[src/rtl/univ_shift_reg.sv]
// Universal WIDTH-bit register: hold, load, logical/arithmetic shift, rotate and clear,
// with complemented output, registered carry-out and a combinational zero flag.
module univ_shift_reg #(
  parameter int                 WIDTH       = 8,
  parameter logic [WIDTH-1:0]   RESET_VALUE = '0
) (
  input  logic             clk,
  input  logic             rst,
  input  logic             en,
  input  logic [2:0]       mode,
  input  logic [WIDTH-1:0] d,
  input  logic             sin_l,
  input  logic             sin_r,
  output logic [WIDTH-1:0] q,
  output logic [WIDTH-1:0] nq,
  output logic             co,
  output logic             zero
);

  typedef enum logic [2:0] {
    MODE_HOLD = 3'b000,
    MODE_LOAD = 3'b001,
    MODE_SHL  = 3'b010,
    MODE_SHR  = 3'b011,
    MODE_ROL  = 3'b100,
    MODE_ROR  = 3'b101,
    MODE_ASR  = 3'b110,
    MODE_CLR  = 3'b111
  } mode_e;

  logic [WIDTH-1:0] q_reg, q_next;
  logic             co_reg, co_next;
  mode_e            mode_sel;

  assign mode_sel = mode_e'(mode);

  always_comb begin
    q_next  = q_reg;
    co_next = co_reg;
    if (en) begin
      case (mode_sel)
        MODE_LOAD: begin
          q_next  = d;
          co_next = 1'b0;
        end
        MODE_SHL: begin
          q_next  = {q_reg[WIDTH-2:0], sin_l};
          co_next = q_reg[WIDTH-1];
        end
        MODE_SHR: begin
          q_next  = {sin_r, q_reg[WIDTH-1:1]};
          co_next = q_reg[0];
        end
        MODE_ROL: begin
          q_next  = {q_reg[WIDTH-2:0], q_reg[WIDTH-1]};
          co_next = q_reg[WIDTH-1];
        end
        MODE_ROR: begin
          q_next  = {q_reg[0], q_reg[WIDTH-1:1]};
          co_next = q_reg[0];
        end
        MODE_ASR: begin
          q_next  = {q_reg[WIDTH-1], q_reg[WIDTH-1:1]};
          co_next = q_reg[0];
        end
        MODE_CLR: begin
          q_next  = '0;
          co_next = 1'b0;
        end
        default: begin
          q_next  = q_reg;
          co_next = co_reg;
        end
      endcase
    end
  end

  // Reset wins over any operation in flight; nothing is partially committed.
  always_ff @(posedge clk or posedge rst) begin
    if (rst) begin
      q_reg  <= RESET_VALUE;
      co_reg <= 1'b0;
    end else begin
      q_reg  <= q_next;
      co_reg <= co_next;
    end
  end

  // nq comes straight from the same flops as q, so the two can never disagree.
  genvar gi;
  generate
    for (gi = 0; gi < WIDTH; gi++) begin : g_nq
      assign nq[gi] = ~q_reg[gi];
    end
  endgenerate

  assign q    = q_reg;
  assign co   = co_reg;
  assign zero = (q_reg == '0);

endmodule

[config.mk]
export PLATFORM = ihp-sg13g2
export DESIGN_NAME = univ_shift_reg
export DESIGN_NICKNAME = d
export VERILOG_FILES = /design/src/rtl/univ_shift_reg.sv
export SDC_FILE = /design/constraint.sdc
export NUM_CORES = 1
export LEC_CHECK = 0
export BUFFER_PORTS_ARGS = -buffer_cell sg13g2_buf_2
export CAP_MARGIN = 20
export CORE_AREA = 18 18 81 84
export CTS_CLUSTER_DIAMETER = 40
export DETAILED_ROUTE_END_ITERATION = 8
export DIE_AREA = 0 0 99 102
export GPL_TIMING_DRIVEN = 0
export MAX_ROUTING_LAYER = Metal4
export REMOVE_ABC_BUFFERS = 1
export SLEW_MARGIN = 5
export SYNTH_ARGS = -nofsm -noshare
export SYNTH_HDL_FRONTEND = slang
export SYNTH_SLANG_ARGS = --single-unit
[constraint.sdc]
create_clock -name clk -period 0.91 [get_ports clk]
set_clock_uncertainty 0.1 [all_clocks]
set_input_delay 0.091 -clock clk [delete_from_list [all_inputs] [get_ports clk]]
set_output_delay 0.091 -clock clk [all_outputs]
set_load 0.005 [all_outputs]
# Yosys cells after proc, flatten, opt, wreduce, memory -nomap -nowiden
# Cells that the tools add are included.
# totals
reg_bits	9
in_bits	16
output_inout_bits	18
elab_cells	31
# op_classes
n_eq_ne	7
mux	2
bitwise	9
reduce_logical	10
# ops
cell	n
8-bit case mux with 7 select lines	1
3-bit equality test (second input constant)	4
1-bit inverter	9
8-bit logical NOT	1
7-bit nonzero test	1
3-bit by 2-bit equality test with 1-bit output (second input constant)	2
6-bit nonzero test	1
2-bit AND reduction	2
2-bit OR reduction	2
3-bit by 1-bit equality test with 1-bit output (second input constant)	1
1-bit case mux with 3 select lines	1
3-bit AND reduction	1
3-bit nonzero test	1
3-bit OR reduction	1

# Logic depth before layout (Yosys ltp)
# Gate-level depths: netlist of run 1.
# depth
ltp_word	4
depth_mapped	6

# Worst setup path before layout of run 1
# No wires, ideal clock.
# synth_timing
path_kind	input to register
from	input port mode[1]
to	register q_reg[1], in the netlist q[1]
setup_ps	128
t_arrival_ps	689
t_required_ps	682
setup_slack_ps	-8
stages	6
n_path_buf	2
cell_sequence	buf_16 or2_1 o21ai_1 buf_8 a21oi_1 a22oi_1
# synth_via
elab_chain_len	3
elab_cells_between_ends	10
cone_classes	7 x eq/ne; 1 x mux; 2 x reduce/logical
# synth_lines
element	line	text
start, declared	10	input logic [2:0] mode,
3-bit equality test, or another cell as far along	41	case (mode_sel)
7-bit nonzero test (no source line)	n/a	
2-bit AND reduction (no source line)	n/a	
end signal, assigned	84	q_reg <= q_next;
end, declared	31	logic [WIDTH-1:0] q_reg, q_next;
# Parallel ways exist; a longest one is shown, timed or not.
# A chain may end at the register's enable or synchronous reset.

# Worst setup path after layout of run 1
# layout_timing
from	register q_reg[2], in the netlist q[2]
to	output port zero
# layout_via
elab_chain_len	1
# layout_lines
element	line	text
8-bit logical NOT	99	assign zero = (q_reg == '0);
end, declared	17	output logic zero
# No other way between the ends.

==> results of run 1 <==
## kinds of logic after synthesis
| logic type | count (synthesis) |
|---|---|
| buffers and inverters | 14 |
| flip-flops | 9 |
| multiplexers | 6 |
| AND/OR/NAND/NOR | 19 |
| XOR/XNOR | 2 |
| AO/OA/AOI/OAI | 33 |
## cells in the final DEF (no fill, tap or decap)
cell type | netlist | final
and2_1 | 2 | 2
nor2_1 | 3 | 1
a221oi_1 | 2 | 2
a21oi_1 | 9 | 9
buf_4 | 0 | 2
a22oi_1 | 14 | 14
buf_2 | 1 | 41
nand3_1 | 4 | 4
xnor2_1 | 1 | 1
nand3b_1 | 2 | 2
o21ai_1 | 8 | 8
buf_1 | 1 | 12
nor2_2 | 0 | 2
dfrbpq_1 | 9 | 1
nor2b_1 | 2 | 2
or2_1 | 1 | 1
nand2b_1 | 2 | 2
inv_1 | 9 | 9
inv_2 | 1 | 2
mux2_1 | 6 | 6
dfrbpq_2 | 0 | 8
nand2_2 | 1 | 1
xor2_1 | 1 | 1
nor4_2 | 0 | 2
## metrics by stage
stage	setup WS [ns]	area, um2	std cells	hold WS [ns]	utilization (%)
3_5_place_dp	-0.3028	1515	121	0.2003	37.78
5_1_grt	-0.04257	1689	135	0.03059	42.13
3_3_place_gp	-0.3292	1450	112	0.2003	36.15
2_1_floorplan	-0.03171	1150	79	0.07275	-
6_report	0.03295	1689	135	0.03950	42.13
4_1_cts	0.001166	1609	129	0.03313	40.14
## final timing paths
| path | to | startpoint |
|---|---|---|
| setup / recovery | zero | q[2]$_DFFE_PP0P_ |
| hold / removal | q[3]$_DFFE_PP0P_ | rst |
| setup reg to reg | q[7]$_DFFE_PP0P_ | q[6]$_DFFE_PP0P_ |
| hold reg to reg | q[7]$_DFFE_PP0P_ | q[7]$_DFFE_PP0P_ |
| max in group asynchronous | co$_DFFE_PP0P_ | rst |
| min in group clk | co$_DFFE_PP0P_ | en |
## worst reg2reg max path, stage delays in order (launching register included)
cell and delay (ns):
dfrbpq_2 0.20, buf_4 0.10, nor2b_1 0.10, a22oi_1 0.06, and2_1 0.09, a22oi_1 0.07
## report_power, final
| part | internal (mW) | switching [mW] | total, mW |
|---|---|---|---|
| combinational | 0.198 | 0.186 | 0.384 |
| clock | 0.0688 | 0.0848 | 0.154 |
| sequential | 0.625 | 0.0484 | 0.673 |
## cell type report
cell class              instances  area [um2]  area share [%]
multi-input cells              60       682.2           40.39
repair buffers                 52       460.9           27.28
flip-flops and latches          9       455.4           26.96
inverters                      10       58.06           3.437
clock inverters                 1       5.443          0.3222
clock buffers                   3       27.22           1.611
## repair_timing
item                                    in CTS  in global routing
resized for setup                           12                 10
pin swaps                                    2                  7
setup buffers                                4                  6
hold buffers                                 0                  0
endpoints found under the setup margin       7                  9
## metal layers
| layer | share of wire [%] | global-route usage, % | up-vias |
|---|---|---|---|
| Metal1 | - | - | 417 |
| Metal2 | 49 | 12.18 | 350 |
| Metal3 | 48 | 7.804 | 31 |
| Metal4 | 3.0 | 0 | 0 |
| Metal5 | 0 | - | - |
==> metrics list, run 1 <==
- Summing internal, switching and leakage power gives around 1.2 mW.
- The initial antenna violation count came to 0.
- The detailed router finished its first iteration with 72 violations.
* Post-route DRC violation count: 0
- Transition time of the tightest slew-check pin: roughly 0.25 ns
- Avg Vias per Cell: between 5 and 6
- Xor and xnor fraction of the mapped netlist area: ~2.4%
- The first global-routing pass estimated between 5 and 6 mm of wire.
- Final total negative setup slack: 0 ns
* Number of instances in the synthesized netlist: between 80 and 90
- A synthesized cell averages between 10 and 15 um2.
- Category of cells accounting for the largest share of critical-path delay: simple AND/OR/NAND/NOR gates
- Count of input and output buffers: 33
- Crit path capture type: output port
* Final hold viol count: 0
* Core area: ~4000 um2
- For this design, the slowest cell found on the critical path is dfrbpq_2.
* Setup repair after global routing missed its margin: true
* Number of max-slew violations in the final report: 0
- WL final: about 3.5 mm
- TritonCTS built the clock tree.
- Wire length on Metal3: approximately 1.7 mm
- Highest clock rate: 1.140 GHz
- Worst R2R Setup Slack: about 0.070 ns
- At the worst endpoint, the arrival time is 0.69 ns.
- Worst Reg2Reg Path Length in Cells: 5
* Placed wire-length estimate: 2.662 mm
- Final critical-path required period: around 0.9 ns
* Status: finished, final reports clean
* Final-stage net count: 152
* Die X-Extent: ~100 um
- The number of antenna diodes in the final layout is 0.
- Walking the worst path, the cells encountered are nor4_2, and2_1, buf_2.
* Clk Latency, worst-skew pair: about 0.16 ns
- Power spread over the standard cell area amounts to 716.7 nW/um2.
- The layout has roughly 280 filler cells.
* Drt pass-1 iters: 4
- Area Overhead vs Synth: 36.71%
* Number of distinct library cell variants in the gate-level netlist after synthesis: 23
* Portion of synthesized cell area occupied by the leading cell type: about 36%
- Total routed wire length on the Metal2 layer: about 1.7 mm
* Total via count after detailed routing: around 800
- Post-synthesis sequential area ratio: approximately 36%
- Placement row count: 17
* Most repeated cell in the gate-level netlist after synthesis: a22oi_1
* Slew Limit Headroom: 89.96%
- The analysis attributes to cell leakage a power of 150.7 nW.
- In this run the count of I/O pins placed on the die edge is 34.
- The synthesized design contains 9 register bits.
- Once the floorplan was initialized, standard cells occupied between 30% and 40% of the core.
- Routed length on Metal4: 104 um
- Counting every sink on the clock net gives 9.
* VDD IR max: slightly below 7 mV
- Sorting the synthesized cells by how often they occur yields 14 x a22oi_1, 9 x a21oi_1, 9 x dfrbpq_1, 9 x inv_1, 8 x o21ai_1.
* Total number of tap cells: 0
* Master cell of the clock root buffer: buf_2
* Overall routing resource usage: 6.753%
- The number of max-fanout violations in the final report was 0.
* Weighted congestion at the end of routability-driven global placement: 0.6069
* Average detailed-routed wire length per instance: approximately 26 um
- For this run the aggregate overflow at the end of global routing stands at 0.
- The post-route netlist has ~43% of its cells at a drive strength greater than 1.
- Buffers inserted during clock tree synthesis total 3.
- Ranked by total cell area, the synthesized netlist is headed by dfrbpq_1 36%, a22oi_1 12%, mux2_1 8.8%.
* Worst path depth: 3
* Post-synthesis compound-gate area fraction: 27.13%
* H-tree Lvls: 1
* Max Cap Violations: 0
- Synthesis Warnings: 1
- The worst setup path is launched from a flip-flop.
* Endpoint required time on the critical path: between 0.7 and 0.8 ns
- CTS max path bufs: 2
* Combinational family with the most area after synthesis: compound AO/OA/AOI/OAI gates
- Number of nets with antenna violations after detailed routing: 0
- The portion of synthesized area spent on multiplexers is under 10%.
- Largest net degree at the start of global routing: 9
- Crit path largest cell delay: ~0.2 ns
* Cell type contributing the most total cell area after synthesis: dfrbpq_1
- Measured along the y axis, the die boundary spans roughly 100 um.
- Number of global-route vias before repair: ~800
- Final worst path period share: between 90% and 100%
* Synthesized cell area: between 1000 and 1500 um2
- Final setup violation count: 0
* Post-CTS clock slew at the launch and capture registers of the worst setup and hold paths: roughly 0.060 ns
* Simple-gate share of the synthesized area: between 10% and 20%
- Along the worst path, the maximum fanout reaches 2.
* Top FF cell, synth: dfrbpq_1
- Together, buffers and inverters on the worst path number 1.
- The path class of the tightest hold or removal check is primary input to async pin.
* Total die area: 10100 um2
- Largest register FFs: 8
- Critical Setup Path Class: flip-flop to output port
(Power assumes the default switching activity.)
==> run 2, diff against run 1 <==
--- a/config.mk
+++ b/config.mk
@@ -7,10 +7,10 @@
 export LEC_CHECK = 0
 export BUFFER_PORTS_ARGS = -buffer_cell sg13g2_buf_2
 export CAP_MARGIN = 20
-export CORE_AREA = 18 18 81 84
+export CORE_AREA = 25 25 88 91
 export CTS_CLUSTER_DIAMETER = 40
 export DETAILED_ROUTE_END_ITERATION = 8
-export DIE_AREA = 0 0 99 102
+export DIE_AREA = 0 0 113 116
 export GPL_TIMING_DRIVEN = 0
 export MAX_ROUTING_LAYER = Metal4
 export REMOVE_ABC_BUFFERS = 1
==> run 2 against run 1 <==
Compared with the run above:
- count of clock-buffer cells in the layout is the same
- final area shrank 2.0%
- critical path depth is the same
- combinational power is essentially flat
- maximum frequency shrank 0.44%
- register-to-register slack is essentially flat
- sequential share of layout area grew 0.56 points
- sequential cell count is the same
- non-clock buffer count shrank 3
- wire length grew 5.9%
==> metrics list, run 2 (synthesis results as in run 1) <==
- The die area was 13110 um2 (+30%).
* Fraction of final layout cells sized beyond drive strength 1: 43.18% (+0.22 points)
* CTS hold repair buffers: 0 (unchanged)
- The Metal3 wirelength from detailed routing is 1.819 mm (+9.4%).
- Layout Cell Area excl Fill: 1655 um2 (-2.0%)
- Post-Place Cell Area: 1515 um2 (unchanged)
- TritonCTS built the clock tree.
- Initial standard-cell utilization of the core: 30.81% (unchanged)
* Final Hold Slack: 0.03865 ns (-0.0008462 ns)
* Die H: 116 um (+14%)
- Largest net degree at the start of global routing: 9 (unchanged)
- Core area: 4010 um2 (unchanged)
- The estimated wirelength of the detail-placed design is 2.889 mm (+8.5%).
* Pins over their fanout limit: 0 (unchanged)
- Slew Limit Headroom: 90.74% (+0.78 points)
- The final antenna-violating net count came to 0 (unchanged).
- The first-pass iteration count of the detailed router was 4 (unchanged).
* Fraction of Metal3 tracks used by global routing: 6.691% (-1.1 points)
- The post-route clock period utilization was 96.80% (+0.42 points).
- The number of buffers on the longest clock path is 2 (unchanged).
- Transition time of the tightest slew-check pin: 0.2322 ns (-0.01951 ns)
* Die X-Extent: 113 um (+14%)
- Total CTS buffers: 3 (unchanged)
* Antenna Cells: 0 (unchanged)
- The final standard cell count with taps included and fillers excluded came to 132 (-2.2%).
- Crit start category: flip-flop
* Busiest metal layer after global routing: Metal2
- The routing usage on Metal4 came to 0% (unchanged).
* Worst r2r src: q[6]$_DFFE_PP0P_
* Crit path capture type: output port
- Clk Latency, worst-skew pair: 0.16 ns (about the same)
- Largest register FFs: 8 (unchanged)
- The run finished with clean final reports.
* Weighted congestion at the end of routability-driven global placement: 0.6697 (+10%)
- From synthesis to final layout, the design area changed by 33.92%.
- Placement row count: 17 (unchanged)
- I/O Pins: 34 (unchanged)
* Routed length on Metal4: 50 um (-52%)
- Number of global-route vias before repair: 838 (+2.4%)
- Endpoint required time on the critical path: 0.72 ns (about the same)
- Worst R2R Setup Slack: 0.06 ns (about the same)
- The routing usage on Metal2 was 8.790% (-3.4 points).
- Post-CTS clock slew at the launch and capture registers of the worst setup and hold paths: 0.06 ns (about the same)
- The Metal2 wire length was 1.786 mm (+6.1%).
- The arrival time at the worst endpoint is 0.69 ns (about the same).
- Leaving out fill and tap cells, the most frequent cells in the layout are 43 x buf_2, 14 x a22oi_1, 10 x inv_1.
- Count of input and output buffers: 33 (unchanged)
* Critical path peak fanout: 2 (unchanged)
- The setup violation total in the final timing report is 0 (unchanged).
- Post-route DRC violation count: 0 (unchanged)
- The final-report max-slew violation count is 0 (unchanged).
- Total number of tap cells: 0 (unchanged)
* Total via count after detailed routing: 785 (-1.6%)
* Post-placement cell count: 121 (unchanged)
* Max Cap Violations: 0 (unchanged)
- VDD IR max: 3.481 mV (-50%)
* H-tree Lvls: 1 (unchanged)
- The average wire per standard cell came to 27.70 um (+8.3%).
* Antenna violations before repair: 0 (unchanged)
- The worst register-to-register path ends at q[7]$_DFFE_PP0P_.
* Number of sinks driven by the clock tree: 9 (unchanged)
* Final hold viol count: 0 (unchanged)
* First-pass GRT wire length: 5.551 mm (+0.93%)
* Worst Reg2Reg Path Length in Cells: 5 (unchanged)
- Pwr/cell area: 733.2 nW/um2 (+2.3%)
- WL final: 3.656 mm (+5.9%)
- The worst setup path is of the flip-flop to output port kind.
- Master cell of the clock root buffer: buf_2
* Final-stage net count: 149 (-2.0%)
- The via-per-instance ratio was 5.947 (+0.61%).
* Final critical-path required period: 0.8809 ns (+0.003847 ns)
- Final total negative setup slack: 0 ns (unchanged)
- Global route overflow: 0 (unchanged)
- Overall routing resource usage: 5.281% (-1.5 points)
* Setup repair after global routing missed its margin: true
- The number of DRC markers after the initial detailed-route iteration is 101 (+40%).
* Highest clock rate: 1.135 GHz (-0.44%)
- Most common cell after layout, fill and taps aside: buf_2
- Fillers: 269 (-2.5%)
* Hold crit path type: primary input to async pin
* P_leak: 152.8 nW (+1.4%)
[run 2: changes by cell type in the layout (fill, tap and decap cells not counted)]
cell	previous run	this run
buf_1	12	9
buf_2	41	43
buf_4	2	0
inv_1	9	10
inv_2	2	1
[run 2: layout make-up]
| class | instances | area [um2] | share of cell area [%] |
|---|---|---|---|
| clock buffer | 3 | 27.22 | 1.645 |
| clock inverter | 1 | 5.443 | 0.3289 |
| inverter | 10 | 56.25 | 3.399 |
| multi-input combinational | 60 | 682.2 | 41.23 |
| sequential | 9 | 455.4 | 27.52 |
| timing repair buffer | 49 | 428.2 | 25.88 |
[run 2: layer usage]
metal	vias to the layer above	share of wire, %
Metal1	409	-
Metal3	12	50
Metal5	-	0
Metal4	0	1.4
Metal2	364	49
[run 2: repair_timing]
action | CTS | global route
setup endpoints to repair | 7 | 10
gates resized for setup | 11 | 7
pin swaps | 2 | 3
setup buffers | 6 | 1
[run 2: through the flow]
step | worst slack, ns | util [%] | total power, mW
after floorplan | -0.03171 | - | 0.8109
after global placement | -0.3326 | 36.15 | 0.9918
after detailed placement | -0.3105 | 37.78 | 1.010
after CTS | 0.003179 | 40.50 | 1.211
after global routing | -0.02119 | 41.27 | 1.286
final | 0.02910 | 41.27 | 1.213
[run 2: worst max path at each step]
stage	start	to	slack (ns)	depth (start not counted)
after global routing	q[2]$_DFFE_PP0P_	zero	-0.02	3
after floorplan	mode[1]	q[1]$_DFFE_PP0P_	-0.03	4
after CTS	q[1]$_DFFE_PP0P_	zero	0.003	3
after detailed placement	mode[0]	q[2]$_DFFE_PP0P_	-0.31	7
final	q[6]$_DFFE_PP0P_	zero	0.03	3
after global placement	mode[2]	q[2]$_DFFE_PP0P_	-0.33	5
[run 2: worst max-delay path, cell delays in order (launching register included)]
cell and delay [ns]:
dfrbpq_2 0.20, nor4_2 0.13, and2_1 0.11, buf_2 0.08
[run 2: report_power, final]
part           total (mW)  internal [mW]  switching (mW)
sequential          0.669          0.624          0.0445
clock               0.161         0.0690          0.0923
combinational       0.383          0.190           0.193
total                1.21          0.883           0.330
==> run 3, diff against run 2 <==
--- a/config.mk
+++ b/config.mk
@@ -5,6 +5,7 @@
 export SDC_FILE = /design/constraint.sdc
 export NUM_CORES = 1
 export LEC_CHECK = 0
+export ABC_AREA = 1
 export BUFFER_PORTS_ARGS = -buffer_cell sg13g2_buf_2
 export CAP_MARGIN = 20
 export CORE_AREA = 25 25 88 91
==> run 3 against run 2 <==
Compared with the run above:
- critical path type is now primary input to flip-flop
- combinational power up 10%
- global-route usage up 0.50 points
- sequential cell count unchanged
- cell count up 23%
- final area up 10%
- maximum frequency up 0.72%
- sequential power about the same
- highest routed layer unchanged
- synthesized cell count up 23%
- clock power down 2%
- largest cell class unchanged
- worst hold slack better by 0.00072 ns
==> metrics list, run 3 <==
- Final total negative setup slack: 0 ns (unchanged)
- The height of the die was 116 um (unchanged).
* VDD IR max: 5.702 mV (+64%)
- The share of cells above drive strength 1 came to 40.74% (-2.4 points).
- The overall power of the completed layout came to 1.247 mW (+2.8%).
- The multiplexer area fraction after synthesis came to 0% (-8.8 points).
- Avg Vias per Cell: 5.278 (-11%)
- The total via count in the routed design came to 855 (+8.9%).
- The flip-flop count of the largest register after layout was 8 (unchanged).
- Number of max-slew violations in the final report: 0 (unchanged)
- Slew Limit Headroom: 90.81% (about the same)
- Highest-count cells in the layout ignoring fill and taps: 37 x buf_2, 18 x nand2_1, 18 x buf_1
- The starting density of the core is 29.77% (-1.0 points).
- The via count of the first global-routing pass came to 823 (-1.8%).
- Hold crit path type: primary input to async pin
* Final Hold Slack: 0.03937 ns (+0.0007179 ns)
* Portion of synthesized cell area occupied by the leading cell type: 36.93% (+1.2 points)
- Post-CTS clock slew at the launch and capture registers of the worst setup and hold paths: 0.06 ns (about the same)
- The area fraction in compound gates after synthesis came to 9.574% (-18 points).
- The total of warnings raised by yosys is 1 (unchanged).
- The routed wire length is 3.820 mm (+4.5%).
- The startpoint identified for the worst register-to-register timing path is q[7]$_DFFE_PP0P_.
- The final standard cell count with taps included and fillers excluded is 162 (+23%).
- Global route overflow: 0 (unchanged)
- The die width was 113 um (unchanged).
- The run finished with clean final reports.
- Reg-to-reg endpoint: q[0]$_DFFE_PP0P_
- By count the netlist is led by 19 x nand2_1, 19 x nor2_1, 13 x inv_1, 13 x nand3_1, 10 x a21oi_1.
- The total placed cells including tap cells is 138 (+14%).
- The total area of multi-input combinational cells came to 669.5 um2 (-1.9%).
* Final hold viol count: 0 (unchanged)
* Area occupied by registers: 455.4 um2 (unchanged)
- The tap cell count was 0 (unchanged).
- Worst Reg2Reg Path Length in Cells: 5 (unchanged)
- The final period demand of the worst path came to 0.8746 ns (-0.006333 ns).
* Drt pass-1 iters: 4 (unchanged)
- P_leak: 140.7 nW (-7.9%)
* First-pass GRT wire length: 5.925 mm (+6.7%)
* Critical path peak fanout: 8 (+6)
- The mean post-synth cell area is 11.70 um2 (-21%).
* Pins over their fanout limit: 0 (unchanged)
- Cell type contributing the most total cell area after synthesis: dfrbpq_1
- STA classifies the critical path endpoint as a flip-flop.
* Yosys reg bits: 9 (unchanged)
- The post-route clock period utilization came to 96.11% (-0.70 points).
* Number of distinct library cell variants in the gate-level netlist after synthesis: 17 (-26%)
* Combinational family with the most area after synthesis: simple AND/OR/NAND/NOR gates
* Data arrival time of the critical path: 0.82 ns (+0.13 ns)
- Count of input and output buffers: 33 (unchanged)
* Transition time of the tightest slew-check pin: 0.2303 ns (-0.001854 ns)
- The number of fillers in the final layout came to 286 (+6.3%).
* Critical Setup Path Class: primary input to flip-flop
- Area Overhead vs Synth: 52.43%
- The number of buffers on the longest clock path came to 2 (unchanged).
* Total die area: 13110 um2 (unchanged)
- The estimated wirelength of the detail-placed design is 2.938 mm (+1.7%).
- Placement row count: 17 (unchanged)
* Top FF cell, synth: dfrbpq_1
- The sequential-to-total area share from yosys stat came to 36.93% (+1.2 points).
- Yosys attributes the largest share of cell area to dfrbpq_1 37%, nand2_1 12%, nor2_1 12%.
- The initial antenna violation count came to 0 (unchanged).
- Max Cap Violations: 0 (unchanged)
* Total CTS buffers: 3 (unchanged)
- CTS hold repair buffers: 0 (unchanged)
- Number of nets with antenna violations after detailed routing: 0 (unchanged)
- STA classifies the critical path startpoint as a primary input.
- The setup violation total in the final timing report is 0 (unchanged).
* Number of instances in the synthesized netlist: 102 (+23%)
- Endpoint required time on the critical path: 0.86 ns (+0.14 ns)
- Overall routing resource usage: 5.778% (+0.50 points)
* Core area: 4010 um2 (unchanged)
- Worst R2R Setup Slack: 0.06 ns (about the same)
- H-tree Lvls: 1 (unchanged)
- Highest clock rate: 1.143 GHz (+0.72%)
- Number of sinks driven by the clock tree: 9 (unchanged)
* Weighted congestion at the end of routability-driven global placement: 0.6032 (-9.9%)
* Xor and xnor fraction of the mapped netlist area: 2.432% (+0.081 points)
* Antenna Cells: 0 (unchanged)
- Largest net degree at the start of global routing: 9 (unchanged)
- Average detailed-routed wire length per instance: 23.58 um (-15%)
- The I/O pin count is 34 (unchanged).
* Most common cell after layout, fill and taps aside: buf_2
* Clock tree from TritonCTS: done
- Master cell of the clock root buffer: buf_2
- Clk Latency, worst-skew pair: 0.16 ns (about the same)
* Setup repair after global routing missed its margin: true
- Synthesized cell area: 1194 um2 (-3.4%)
- The total number of nets in the final design is 179 (+20%).
- The DRC violation count after routing is 0 (unchanged).
* Pwr/cell area: 685.2 nW/um2 (-6.5%)
- The number of DRC markers after the initial detailed-route iteration was 57 (-44%).
- The simple-gate area share of the yosys netlist is 42.71% (+28 points).
-- run 3: kinds of logic (layout without fill, tap and decap cells) --
family	after synthesis	in the layout
simple gates	63	63
flops	9	9
compound gates	12	12
buf+inv	16	76
xor+xnor	2	2
-- run 3: what timing repair did --
item | 4_1_cts | 5_1_grt
setup buffers | 6 | 14
setup endpoints to repair | 9 | 9
endpoints found under the hold margin | 0 | 0
resized for setup | 20 | 17
pin swaps | 4 | 6
-- run 3: cell type report --
type / instances / area share [%]
multi-input cells: 77 / 36.79
clock inverters: 1 / 0.2991
repair buffers: 59 / 31.21
flip-flops and latches: 9 / 25.02
clock buffers: 3 / 1.496
inverters: 13 / 5.184
-- run 3: routing by layer --
layer | wire length, um | GRT usage (%)
Metal2 | 2251 | 11.92
Metal3 | 1339 | 5.487
Metal5 | 0 | -
Metal4 | 230 | 0
-- run 3: where the power goes --
group / internal, mW / total [mW] / switching [mW]
combinational: 0.208 / 0.423 / 0.215
clock: 0.0689 / 0.157 / 0.0883
sequential: 0.627 / 0.667 / 0.0401
total: 0.904 / 1.25 / 0.343
-- run 3: metrics by stage --
step                area [um2]  util [%]  setup slack [ns]
finish                    1820     45.38           0.03544
global route              1820     45.38          -0.04275
floorplan                 1165         -            0.1098
CTS                       1651     41.18          0.001545
detailed placement        1508     37.60           -0.4704
global placement          1464     36.52           -0.2048
-- run 3: critical path, cell delays in order --
cell and delay (ns):
buf_2 0.09, buf_8 0.08, inv_2 0.04, a21oi_2 0.11, buf_8 0.10, buf_4 0.10, nand2_1 0.07, nor2_1 0.07
a21oi_1 0.07
-- run 3: worst max path at each step --
| stage | from | to | slack, ns | cells after the start |
|---|---|---|---|---|
| 2_1_floorplan | mode[1] | co$_DFFE_PP0P_ | 0.11 | 4 |
| 3_3_place_gp | mode[1] | q[5]$_DFFE_PP0P_ | -0.20 | 5 |
| 3_5_place_dp | mode[0] | q[3]$_DFFE_PP0P_ | -0.47 | 9 |
| 4_1_cts | q[3]$_DFFE_PP0P_ | zero | 0.002 | 4 |
| 5_1_grt | q[5]$_DFFE_PP0P_ | zero | -0.04 | 4 |
| 6_report | mode[0] | q[3]$_DFFE_PP0P_ | 0.04 | 9 |
